### src/rtl/mem_pkg.sv
// mem_pkg: shared load-size encodings, FSM state type and datapath width for mem_access_stage
package mem_pkg;
  localparam int DATA_BITS = 32;
  localparam logic [1:0] EW_WORD = 2'b00;
  localparam logic [1:0] EW_HALF = 2'b01;
  localparam logic [1:0] EW_BYTE = 2'b10;
  typedef enum logic [1:0] {IDLE = 2'd0, REQ = 2'd1, RESP = 2'd2} state_t;
endpackage

### src/rtl/load_extract.sv
// load_extract: picks the addressed byte/halfword lane of a read word and sign- or zero-extends it
module load_extract
  import mem_pkg::*;
(
  input  logic [DATA_BITS-1:0] rdata,
  input  logic [1:0]           addr_lo,
  input  logic [1:0]           extr_word,
  input  logic                 extr_signed,
  output logic [DATA_BITS-1:0] value
);
  logic [7:0] b;
  logic [15:0] h;
  // lane select, then extension; EW 11 falls through to a full word
  always_comb begin
    b = rdata[{addr_lo, 3'b000} +: 8];
    h = rdata[{addr_lo[1], 4'b0000} +: 16];
    value = extr_word == EW_BYTE ? {{24{extr_signed & b[7]}}, b} :
            extr_word == EW_HALF ? {{16{extr_signed & h[15]}}, h} : rdata;
  end
endmodule

### src/rtl/mem_access_stage.sv
// mem_access_stage: MEM pipeline stage with IDLE/REQ/RESP memory handshake; optional MEM_ALIGN_CHECK_EN adds wb_exc
module mem_access_stage
  import mem_pkg::*;
(
  input  logic                 clk,
  input  logic                 rst,
  input  logic                 in_valid,
  input  logic [DATA_BITS-1:0] addr,
  input  logic [DATA_BITS-1:0] wdata,
  input  logic                 MemWrite,
  input  logic                 MemToReg,
  input  logic                 RegWrite,
  input  logic [1:0]           ExtrWord,
  input  logic                 ExtrSigned,
  input  logic                 Sh,
  input  logic                 Sb,
  input  logic [5:0]           write,
  output logic                 stall,
  output logic                 dmem_req,
  output logic                 dmem_we,
  output logic [3:0]           dmem_be,
  output logic [DATA_BITS-1:0] dmem_addr,
  output logic [DATA_BITS-1:0] dmem_wdata,
  input  logic [DATA_BITS-1:0] dmem_rdata,
  input  logic                 dmem_ack,
  output logic                 wb_valid,
  output logic [DATA_BITS-1:0] wb_data,
  output logic [5:0]           wb_write,
  output logic                 wb_RegWrite
`ifdef MEM_ALIGN_CHECK_EN
  ,
  output logic                 wb_exc
`endif
);
  state_t state;
  logic [DATA_BITS-1:0] addr_q, res_q, ext, wd;
  logic [1:0] ew_q;
  logic [5:0] write_q;
  logic to_reg_q, reg_write_q, signed_q, exc_q, accept, misaligned;
  logic [3:0] be;
  load_extract u_extract (
    .rdata(dmem_rdata),
    .addr_lo(addr_q[1:0]),
    .extr_word(ew_q),
    .extr_signed(signed_q),
    .value(ext)
  );
  // acceptance, stall and store lane formatting for the op held in EX/MEM
  always_comb begin
    accept = state == IDLE && in_valid && (MemWrite || MemToReg);
    stall = accept || state == REQ;
    be = !MemWrite ? 4'hf : Sb ? 4'b0001 << addr[1:0] : Sh ? (addr[1] ? 4'b1100 : 4'b0011) : 4'hf;
    wd = Sb ? {4{wdata[7:0]}} : Sh ? {2{wdata[15:0]}} : wdata;
`ifdef MEM_ALIGN_CHECK_EN
    misaligned = MemWrite ? !Sb && (Sh ? addr[0] : |addr[1:0]) :
                 ExtrWord == EW_BYTE ? 1'b0 : ExtrWord == EW_HALF ? addr[0] : |addr[1:0];
`else
    misaligned = 1'b0;
`endif
  end
  // handshake FSM; wb_* pulse for one cycle on pass-through or on leaving RESP
  always_ff @(posedge clk) begin
    if (rst) begin
      state <= IDLE;
      dmem_req <= 1'b0;
      dmem_we <= 1'b0;
      dmem_be <= '0;
      dmem_addr <= '0;
      dmem_wdata <= '0;
      wb_valid <= 1'b0;
      wb_data <= '0;
      wb_write <= '0;
      wb_RegWrite <= 1'b0;
      exc_q <= 1'b0;
`ifdef MEM_ALIGN_CHECK_EN
      wb_exc <= 1'b0;
`endif
    end else begin
      wb_valid <= 1'b0;
      wb_RegWrite <= 1'b0;
`ifdef MEM_ALIGN_CHECK_EN
      wb_exc <= 1'b0;
`endif
      if (state == IDLE) begin
        if (accept) begin
          state <= misaligned ? RESP : REQ;
          dmem_req <= !misaligned;
          dmem_we <= MemWrite && !misaligned;
          dmem_be <= be;
          dmem_addr <= {addr[DATA_BITS-1:2], 2'b00};
          dmem_wdata <= wd;
          addr_q <= addr;
          res_q <= addr;
          to_reg_q <= MemToReg && !MemWrite;
          reg_write_q <= RegWrite;
          signed_q <= ExtrSigned;
          ew_q <= ExtrWord;
          write_q <= write;
          exc_q <= misaligned;
        end else begin
          wb_valid <= in_valid;
          wb_RegWrite <= in_valid && RegWrite;
          wb_data <= addr;
          wb_write <= write;
        end
      end else if (state == REQ) begin
        if (dmem_ack) begin
          state <= RESP;
          dmem_req <= 1'b0;
          dmem_we <= 1'b0;
          res_q <= to_reg_q ? ext : addr_q;
        end
      end else begin
        state <= IDLE;
        wb_valid <= 1'b1;
        wb_data <= res_q;
        wb_write <= write_q;
        wb_RegWrite <= reg_write_q && !exc_q;
`ifdef MEM_ALIGN_CHECK_EN
        wb_exc <= exc_q;
`endif
      end
    end
  end
endmodule
### config.mk
export PLATFORM = ihp-sg13g2
export DESIGN_NAME = mem_access_stage
export DESIGN_NICKNAME = d
export VERILOG_FILES = /design/src/rtl/mem_pkg.sv /design/src/rtl/load_extract.sv /design/src/rtl/mem_access_stage.sv
export SDC_FILE = /design/constraint.sdc
export NUM_CORES = 1
export LEC_CHECK = 0
export ABC_AREA = 1
export BUFFER_PORTS_ARGS = -buffer_cell sg13g2_buf_2
export CAP_MARGIN = 40
export CORE_MARGIN = 22
export CORE_UTILIZATION = 28
export DETAILED_ROUTE_END_ITERATION = 7
export SYNTH_ARGS = -nofsm -noshare
export SYNTH_HDL_FRONTEND = slang
export SYNTH_SLANG_ARGS = --single-unit
### constraint.sdc
create_clock -name clk -period 2.64 [get_ports clk]
set_input_delay 0.264 -clock clk [delete_from_list [all_inputs] [get_ports clk]]
set_output_delay 0.264 -clock clk [all_outputs]
set_load 0.005 [all_outputs]
==> results of run 1 <==
kinds of logic (layout without fill, tap and decap cells):
family                 count (synthesis)  count (layout)
DFF                                  185             185
other                                  2             187
AOI/OAI and AO/OA                    379             379
buffers and inverters                169             485
muxes                                  1               1
and+or+nand+nor                      371             371
cells in the mapped netlist (all sizes together):
| library cell | instances | share of area |
|---|---|---|
| a21o | 1 | 0.00076 |
| a21oi | 229 | 0.13 |
| a22oi | 10 | 0.0065 |
| buf | 81 | 0.040 |
| dfrbpq | 185 | 0.54 |
| inv | 88 | 0.029 |
| mux2 | 1 | 0.0011 |
| nand2 | 193 | 0.085 |
| nand2b | 7 | 0.0038 |
| nand3 | 44 | 0.024 |
| nor2 | 54 | 0.024 |
| nor2b | 39 | 0.021 |
| nor3 | 32 | 0.017 |
| nor4 | 1 | 0.00065 |
| o21ai | 139 | 0.076 |
| or2 | 1 | 0.00054 |
| tiehi | 1 | 0.00044 |
| tielo | 1 | 0.00044 |
sequential cells by signal, summed over array words and instances, names as in the netlist:
signal       cells
wb_data         32
dmem_wdata      32
to_reg_q         1
dmem_be          4
addr_q          32
res_q           32
state            2
reg_write_q      1
ew_q             2
wb_valid         1
dmem_we          1
wb_RegWrite      1
dmem_req         1
write_q          6
signed_q         1
wb_write         6
dmem_addr       30
metrics by stage:
| stage | cell area, um2 | power [mW] | worst slack, ps | hold slack, ps |
|---|---|---|---|---|
| after floorplan | 18000 | 5.10 | 1440 | 273 |
| after global placement | 20200 | 5.56 | 920 | 277 |
| after detailed placement | 20200 | 5.58 | 832 | 283 |
| after CTS | 21800 | 8.34 | 825 | 14.4 |
| after global routing | 21800 | 8.63 | 646 | 9.39 |
| final | 21800 | 8.29 | 885 | 56.8 |
report_power, final:
group	internal, mW	switching, mW	total [mW]
clock network	1.81	0.922	2.73
registers	4.32	0.131	4.45
logic	0.409	0.698	1.11
total	6.53	1.75	8.29
worst max-delay path, stage by stage, from the launching register on:
cell and delay (ps):
dfrbpq_1 210, inv_2 50, nand2_1 130, nor2b_2 100, nand2_2 130, a21oi_2 110, nand2_1 150, buf_1 200
buf_1 160, buf_1 160, nor3_1 140, a21oi_1 90
area by class of cell:
type,count,area (um2)
clock inverter,7,38.1
tie,187,1360
inverter,88,483
fill,3864,37100
timing repair buffer,341,2910
multi-input combinational,751,6430
sequential,185,9060
clock buffer,49,1500
worst max path at each step:
stage	from	endpoint	slack (ps)
after CTS	state[1]	write_q[0]	820
after global routing	state[1]	res_q[12]	650
after detailed placement	state[1]	write_q[0]	830
after floorplan	state[1]	res_q[10]	1440
after global placement	state[1]	write_q[4]	920
final	state[1]	res_q[4]	890
per-layer routing:
layer / routed length, um / up-vias / global-route usage / part of all wire
Metal1: - / 4648 / - / -
Metal2: 23100 / 3929 / 0.170 / 0.51
Metal3: 21500 / 155 / 0.123 / 0.47
Metal4: 1080 / 2 / 0.00121 / 0.024
Metal5: 6 / - / 0 / 0.00013
==> qor.txt, run 1 <==
Seq/Total Area, Yosys - 0.544
Synth cell types - 26
Cells after DPL - 1,552
Main combinational cell family by area after synthesis - compound AO/OA/AOI/OAI gates
First-iteration detailed-routing DRC count - 421
GR Overflow Total - 0
WL per Instance - 28.4 um
Largest net degree at the start of global routing - 17
Avg Vias per Cell - 5.43
PwrDens - 380 mW/mm2
Hpwl dp - 37.9 mm
Final hold viol count - 0
Post-CTS setup buffers - 0
Clock Path Buffers - 3
# hold bufs at CTS - 0
Period utilisation layout - 0.665
DR pass1 iterations - 5
Max-Cap Viols - 0
Setup TNS Final - 0 ps
Worst slew margin - 0.860
Setup violators final - 0
Drt total wl - 45.7 mm
Crit path capture type - register
CTS tree - built
Clk_skew - 8.05 ps
Vias in the first global route - 9,220
Post-Synthesis Cell Area - 0.0167 mm2
PostCTS Resize Cnt - 0
Post-Syn Instances - 1,107
H-tree depth - 5
Core Area - 0.0589 mm2
Status - finished, violations left
Worst hold path endpoint - write_q[3]
R2R Path End - res_q[4]
Initial Utilization - 0.283
Final min period - 1750 ps
CP required - 2900 ps
Crit Path Max Fanout - 8
Cell Count, Final, Fillers Out - 1,608
Most frequent cells in the layout - a21oi_1 (228), buf_2 (228), nand2_1 (190)
Clk Latency, worst-skew pair - 380 ps
Compound-gate portion of the synthesized area - 0.208
Share of layout cells above drive strength 1 - 0.180
TritonCTS buffer count - 49
Max Slew Vio Count - 0
Hold WC Path Type - in -> reg
WS Path Type - reg -> reg
Worst Hold Launch - write[3]
Layout area overhead - 30.9%
Fraction of synthesized cell area in xor and xnor cells - 0
Clock root cell - buf_8
RSZ-0062 raised after global routing - no
Max-fanout violation count - 1
Worst-path clk slew - 30 ps
Final core utilization - 0.370
R2r setup slk - 890 ps
Ant. Diodes - 0
Final ANT Viol Nets - 0
Yosys synthesis warning count - 1
Area of the die - 0.0829 mm2
Die extent in y - 288 um
Mux share of post-synthesis cell area - 0.00109
Initial antenna violation count - 0
Port bufs - 222
# Taps - 0
Simple-gate share of the synthesized area - 0.177
Failing checks - fanout limit
CP arrival - 2010 ps
Clock sinks - 185
Fmax - 570 MHz
All-Layer GR Usage - 0.0722
Worst R2R Path Depth - 11
Leakage - 2410 nW
DR vias - 8,734
First-pass GRT wire length - 66.3 mm
Hold Crit Depth - 3
Worst Tran Pin Value - 352 ps
Type of origin of the critical path - register
Die W - 288 um
Residual DRC - 0
# rows - 64
#FFs+latches synth - 185
Final Wtd Congestion - 0.554
Worst vdd ir - 11,800 uV
Worst r2r src - state[1]
Synthesized area per cell - 15.0 um2
Layout Nets - 1,717
Io pins - 225
(Power assumes the default switching activity.)
==> run 2, diff against run 1 <==
- clock period: 2.64 -> 1.5 ns (I/O delays scaled with it)
==> run 2 against run 1 <==
  * Critical path depth is 1 lower
  * Via count grew 4.3%
  * Clock power is 76% higher
  * Clock-buffer cell count unchanged
  * Total power rose by 78%
  * Worst setup slack worse by 740 ps
  * The flow still finishes with violations (fanout limit)
  * Clock skew is 2.2 ps higher
  * Cell area grew 6.9%
==> qor.txt, run 2 (same netlist as run 1, synthesis figures left out) <==
Clock root cell - buf_8
Area after DPL - 0.0205 mm2
Crit Path Max Fanout - 8
Final min period - 1350 ps
Hpwl dp - 38.2 mm
Status - finished, violations left
Worst vdd ir - 7260 uV
PwrDens - 633 mW/mm2
Final hold viol count - 0
Final instance area - 0.0233 mm2
GR Overflow Total - 0
CP arrival - 1600 ps
Layout area overhead - 39.9%
Largest net degree at the start of global routing - 17
Hold WC Path Type - in -> reg
Die extent in y - 288 um
Core Area - 0.0589 mm2
Die W - 288 um
Final Wtd Congestion - 0.553
DR vias - 9,112
CTS tree - built
Io pins - 225
All-Layer GR Usage - 0.0746
Share of layout cells above drive strength 1 - 0.187
Initial Utilization - 0.283
WS Path Type - reg -> reg
Setup violators final - 0
WL per Instance - 27.7 um
Layout Nets - 1,813
Commonest non-fill, non-tap cell in the layout - buf_2
Residual DRC - 0
Post-CTS setup buffers - 0
Fill cell count - 3,720
Multi-input gate area - 0.00644 mm2
# rows - 64
Leakage - 2360 nW
Max Slew Vio Count - 0
Period utilisation layout - 0.900
Clock sinks - 185
Max-Cap Viols - 0
Initial antenna violation count - 0
Type of origin of the critical path - register
Worst Tran Pin Value - 276 ps
Final ANT Viol Nets - 0
Worst-path clk slew - 30 ps
H-tree depth - 5
Port bufs - 222
Failing checks - fanout limit
First-iteration detailed-routing DRC count - 411
CP required - 1750 ps
Most frequent cells in the layout - buf_2 (247), a21oi_1 (228), nand2_1 (189)
DR pass1 iterations - 5
Clock Path Buffers - 3
Dpl ws - 75.8 ps
Ant. Diodes - 0
Final WS setup - 149 ps
Max-fanout violation count - 1
Clk Latency, worst-skew pair - 390 ps
Worst slew margin - 0.890
Area of the die - 0.0829 mm2
# Taps - 0
Crit path capture type - register
Register area - 0.00906 mm2
Vias in the first global route - 9,645
Final total power - 14.8 mW
Avg Vias per Cell - 5.35
RSZ-0062 raised after global routing - no
First-pass GRT wire length - 69.2 mm
WHS - 31.8 ps
Setup TNS Final - 0 ps
Clk_skew - 10.2 ps
Drt total wl - 47.2 mm
Fmax - 740 MHz
TritonCTS buffer count - 49
## run 2: changes by cell type in the layout (fill, tap and decap cells not counted)
cell           change
buf_1              -5
buf_2             +19
buf_4              +2
buf_8              +5
dlygate4sd3_1     +75
inv_1              -1
inv_2              +1
nand2_1            -1
nand2_2            +1
## run 2: worst paths after layout
| check | slack (ps) | end | startpoint | cells after the start |
|---|---|---|---|---|
| worst max-delay path | 150 | res_q[22] | ew_q[0] | 10 |
| worst min register to register | 290 | dmem_wdata[2] | dmem_wdata[2] | 2 |
| worst max register to register | 150 | res_q[22] | ew_q[0] | 10 |
| worst min-delay path | 30 | dmem_be[2] | Sb | 3 |
## run 2: critical path, cell delays in order, from the launching register on
cell and delay (ps):
dfrbpq_1 170, inv_1 80, nand2_2 120, nor2_1 190, nand3_1 110, nand2_1 80, nand2_2 100, buf_1 150
nand2_1 60, nand2_1 70, a21oi_1 100
## run 2: through the flow
step / util / cells
after floorplan: - / 1292
final: 0.396 / 1704
after global routing: 0.396 / 1704
after global placement: 0.348 / 1572
after detailed placement: 0.348 / 1573
after CTS: 0.395 / 1704
## run 2: layer usage
layer   track usage  wire length [um]
Metal5            0                 0
Metal3        0.122             21200
Metal4      0.00332              1800
Metal2        0.179             24100
## run 2: timing repair
item / 4_1_cts / 5_1_grt
hold buffers: 75 / 0
hold endpoints to repair: 114 / 0
setup endpoints to repair: 0 / 55
resized for setup: 0 / 11
## run 2: power breakdown
group | total [mW] | internal (mW) | switching (mW)
sequential | 7.82 | 7.60 | 0.230
clock | 4.80 | 3.18 | 1.61
combinational | 2.14 | 0.867 | 1.27
## run 2: final cells by class
type,count,share of cell area
multi-input combinational,751,0.276
inverter,88,0.0208
sequential,185,0.389
tie,187,0.0582
clock buffer,49,0.0645
clock inverter,7,0.00164
timing repair buffer,437,0.190
==> run 3, diff against run 2 <==
- BUFFER_PORTS_ARGS: -buffer_cell sg13g2_buf_2 -> unset
- DONT_BUFFER_PORTS: unset -> 1
==> run 3 against run 2 <==
  * Via count shrank 5.1%
  * Register-to-register slack lost 40 ps
  * Sequential power grew 1%
  * Cell count shrank 12%
  * Sequential share of layout area grew 2.6 points
  * Clock skew grew 0.81 ps
  * Routed wire length grew 1.6%
  * The flow finishes with violations (hold timing, fanout limit)
  * Critical endpoint is now dmem_wdata[25]
==> qor.txt, run 3 (same netlist as run 1, synthesis figures left out) <==
Status - finished, violations left
Failing checks - hold timing, fanout limit
RSZ-0062 raised after global routing - yes
Period utilisation layout - 0.963
Clock Path Buffers - 3
Final min period - 1440 ps
Hold Crit Depth - 3
Worst vdd ir - 11,200 uV
GR Overflow Total - 0
Fmax - 693 MHz
Type of origin of the critical path - input port
Die extent in y - 288 um
Leakage - 2440 nW
Hold WC Path Type - in -> reg
Final Wtd Congestion - 0.552
Worst-path clk slew - 30 ps
WS Path Type - in -> reg
Clk_skew - 11.1 ps
Vias in the first global route - 8,781
Initial Utilization - 0.283
Setup TNS Final - 0 ps
Crit Path Max Fanout - 8
Port bufs - 0
Worst R2R Path Depth - 9
Setup violators final - 0
Max Slew Vio Count - 0
Avg Vias per Cell - 5.74
WL per Instance - 31.8 um
Hpwl dp - 36.8 mm
PwrDens - 668 mW/mm2
First-pass GRT wire length - 68.3 mm
Cells after DPL - 1,343
DR pass1 iterations - 5
Clk Latency, worst-skew pair - 390 ps
Core Area - 0.0589 mm2
Worst slew margin - 0.879
Most frequent cells in the layout - a21oi_1 (228), nand2_1 (189), dfrbpq_1 (185), tiehi (185), o21ai_1 (139)
Residual DRC - 0
Max-fanout violation count - 1
Layout area overhead - 31.3%
Initial antenna violation count - 0
Final hold viol count - 1
H-tree depth - 5
Final ANT Viol Nets - 0
CP arrival - 1690 ps
Die W - 288 um
Crit path capture type - register
# rows - 64
CP required - 1750 ps
Max-Cap Viols - 0
Final total power - 14.6 mW
TritonCTS buffer count - 49
All-Layer GR Usage - 0.0753
Ant. Diodes - 0
CTS tree - built
# Taps - 0
Worst Tran Pin Value - 304 ps
Cell Count, Final, Fillers Out - 1,507
R2r setup slk - 110 ps
Share of layout cells above drive strength 1 - 0.0697
Layout Nets - 1,616
WHS - -6.92 ps
Io pins - 225
Largest net degree at the start of global routing - 27
Area of the die - 0.0829 mm2
Clock sinks - 185
Commonest non-fill, non-tap cell in the layout - a21oi_1
Drt total wl - 47.9 mm
DR vias - 8,649
Clock root cell - buf_8
First-iteration detailed-routing DRC count - 513
==> run 3: cell types whose count changed in the layout (fill, tap and decap cells not counted), sizes merged <==
cell / delta
buf: -221
dlygate4sd3: +24
==> run 3: worst paths after layout <==
| path | start | end |
|---|---|---|
| hold / removal | rst | dmem_req |
| setup / recovery | Sb | dmem_wdata[25] |
| setup reg to reg | state[0] | wb_data[13] |
| hold reg to reg | write_q[2] | write_q[2] |
==> run 3: through the flow <==
step | cell area [um2] | utilization | hold slack [ps] | setup WS [ps]
4_1_cts | 21700 | 0.369 | 4.38 | 90.6
3_3_place_gp | 18600 | 0.316 | 253 | 130
5_1_grt | 21900 | 0.371 | 3.17 | 1.67
6_report | 21900 | 0.371 | -6.92 | 56.2
2_1_floorplan | 18000 | - | 249 | 303
3_5_place_dp | 18600 | 0.316 | 255 | 92.8
==> run 3: power breakdown <==
group | internal (mW) | switching [mW]
combinational | 0.736 | 1.15
sequential | 7.60 | 0.300
clock | 3.18 | 1.63
total | 11.5 | 3.08
==> run 3: final cells by class <==
type	count	area, um2
multi-input cells	751	6440
inverters	88	484
clock inverters	7	38.1
clock buffers	49	1500
flip-flops and latches	185	9060
repair buffers	240	2970
tie cells	187	1360
fillers	3765	37000
==> run 3: what timing repair did <==
item	4_1_cts	5_1_grt
gates resized for setup	0	13
hold buffers	99	0
endpoints found under the setup margin	0	38
hold endpoints to repair	170	0
setup buffers	0	2
==> run 3: metal layers <==
| layer | wire length (um) | global-route usage | up-vias |
|---|---|---|---|
| Metal4 | 1380 | 0.000633 | 4 |
| Metal1 | - | - | 4464 |
| Metal2 | 24600 | 0.182 | 3946 |
| Metal3 | 21900 | 0.124 | 235 |
| Metal5 | 7 | 0 | - |
==> run 3: worst max-delay path, stage by stage <==
cell and delay (ps):
dlygate4sd3_1 440, buf_2 160, inv_1 80, buf_2 150
nand2_1 120, nand2_1 60, o21ai_1 40, dlygate4sd3_1 380
a22oi_1 90
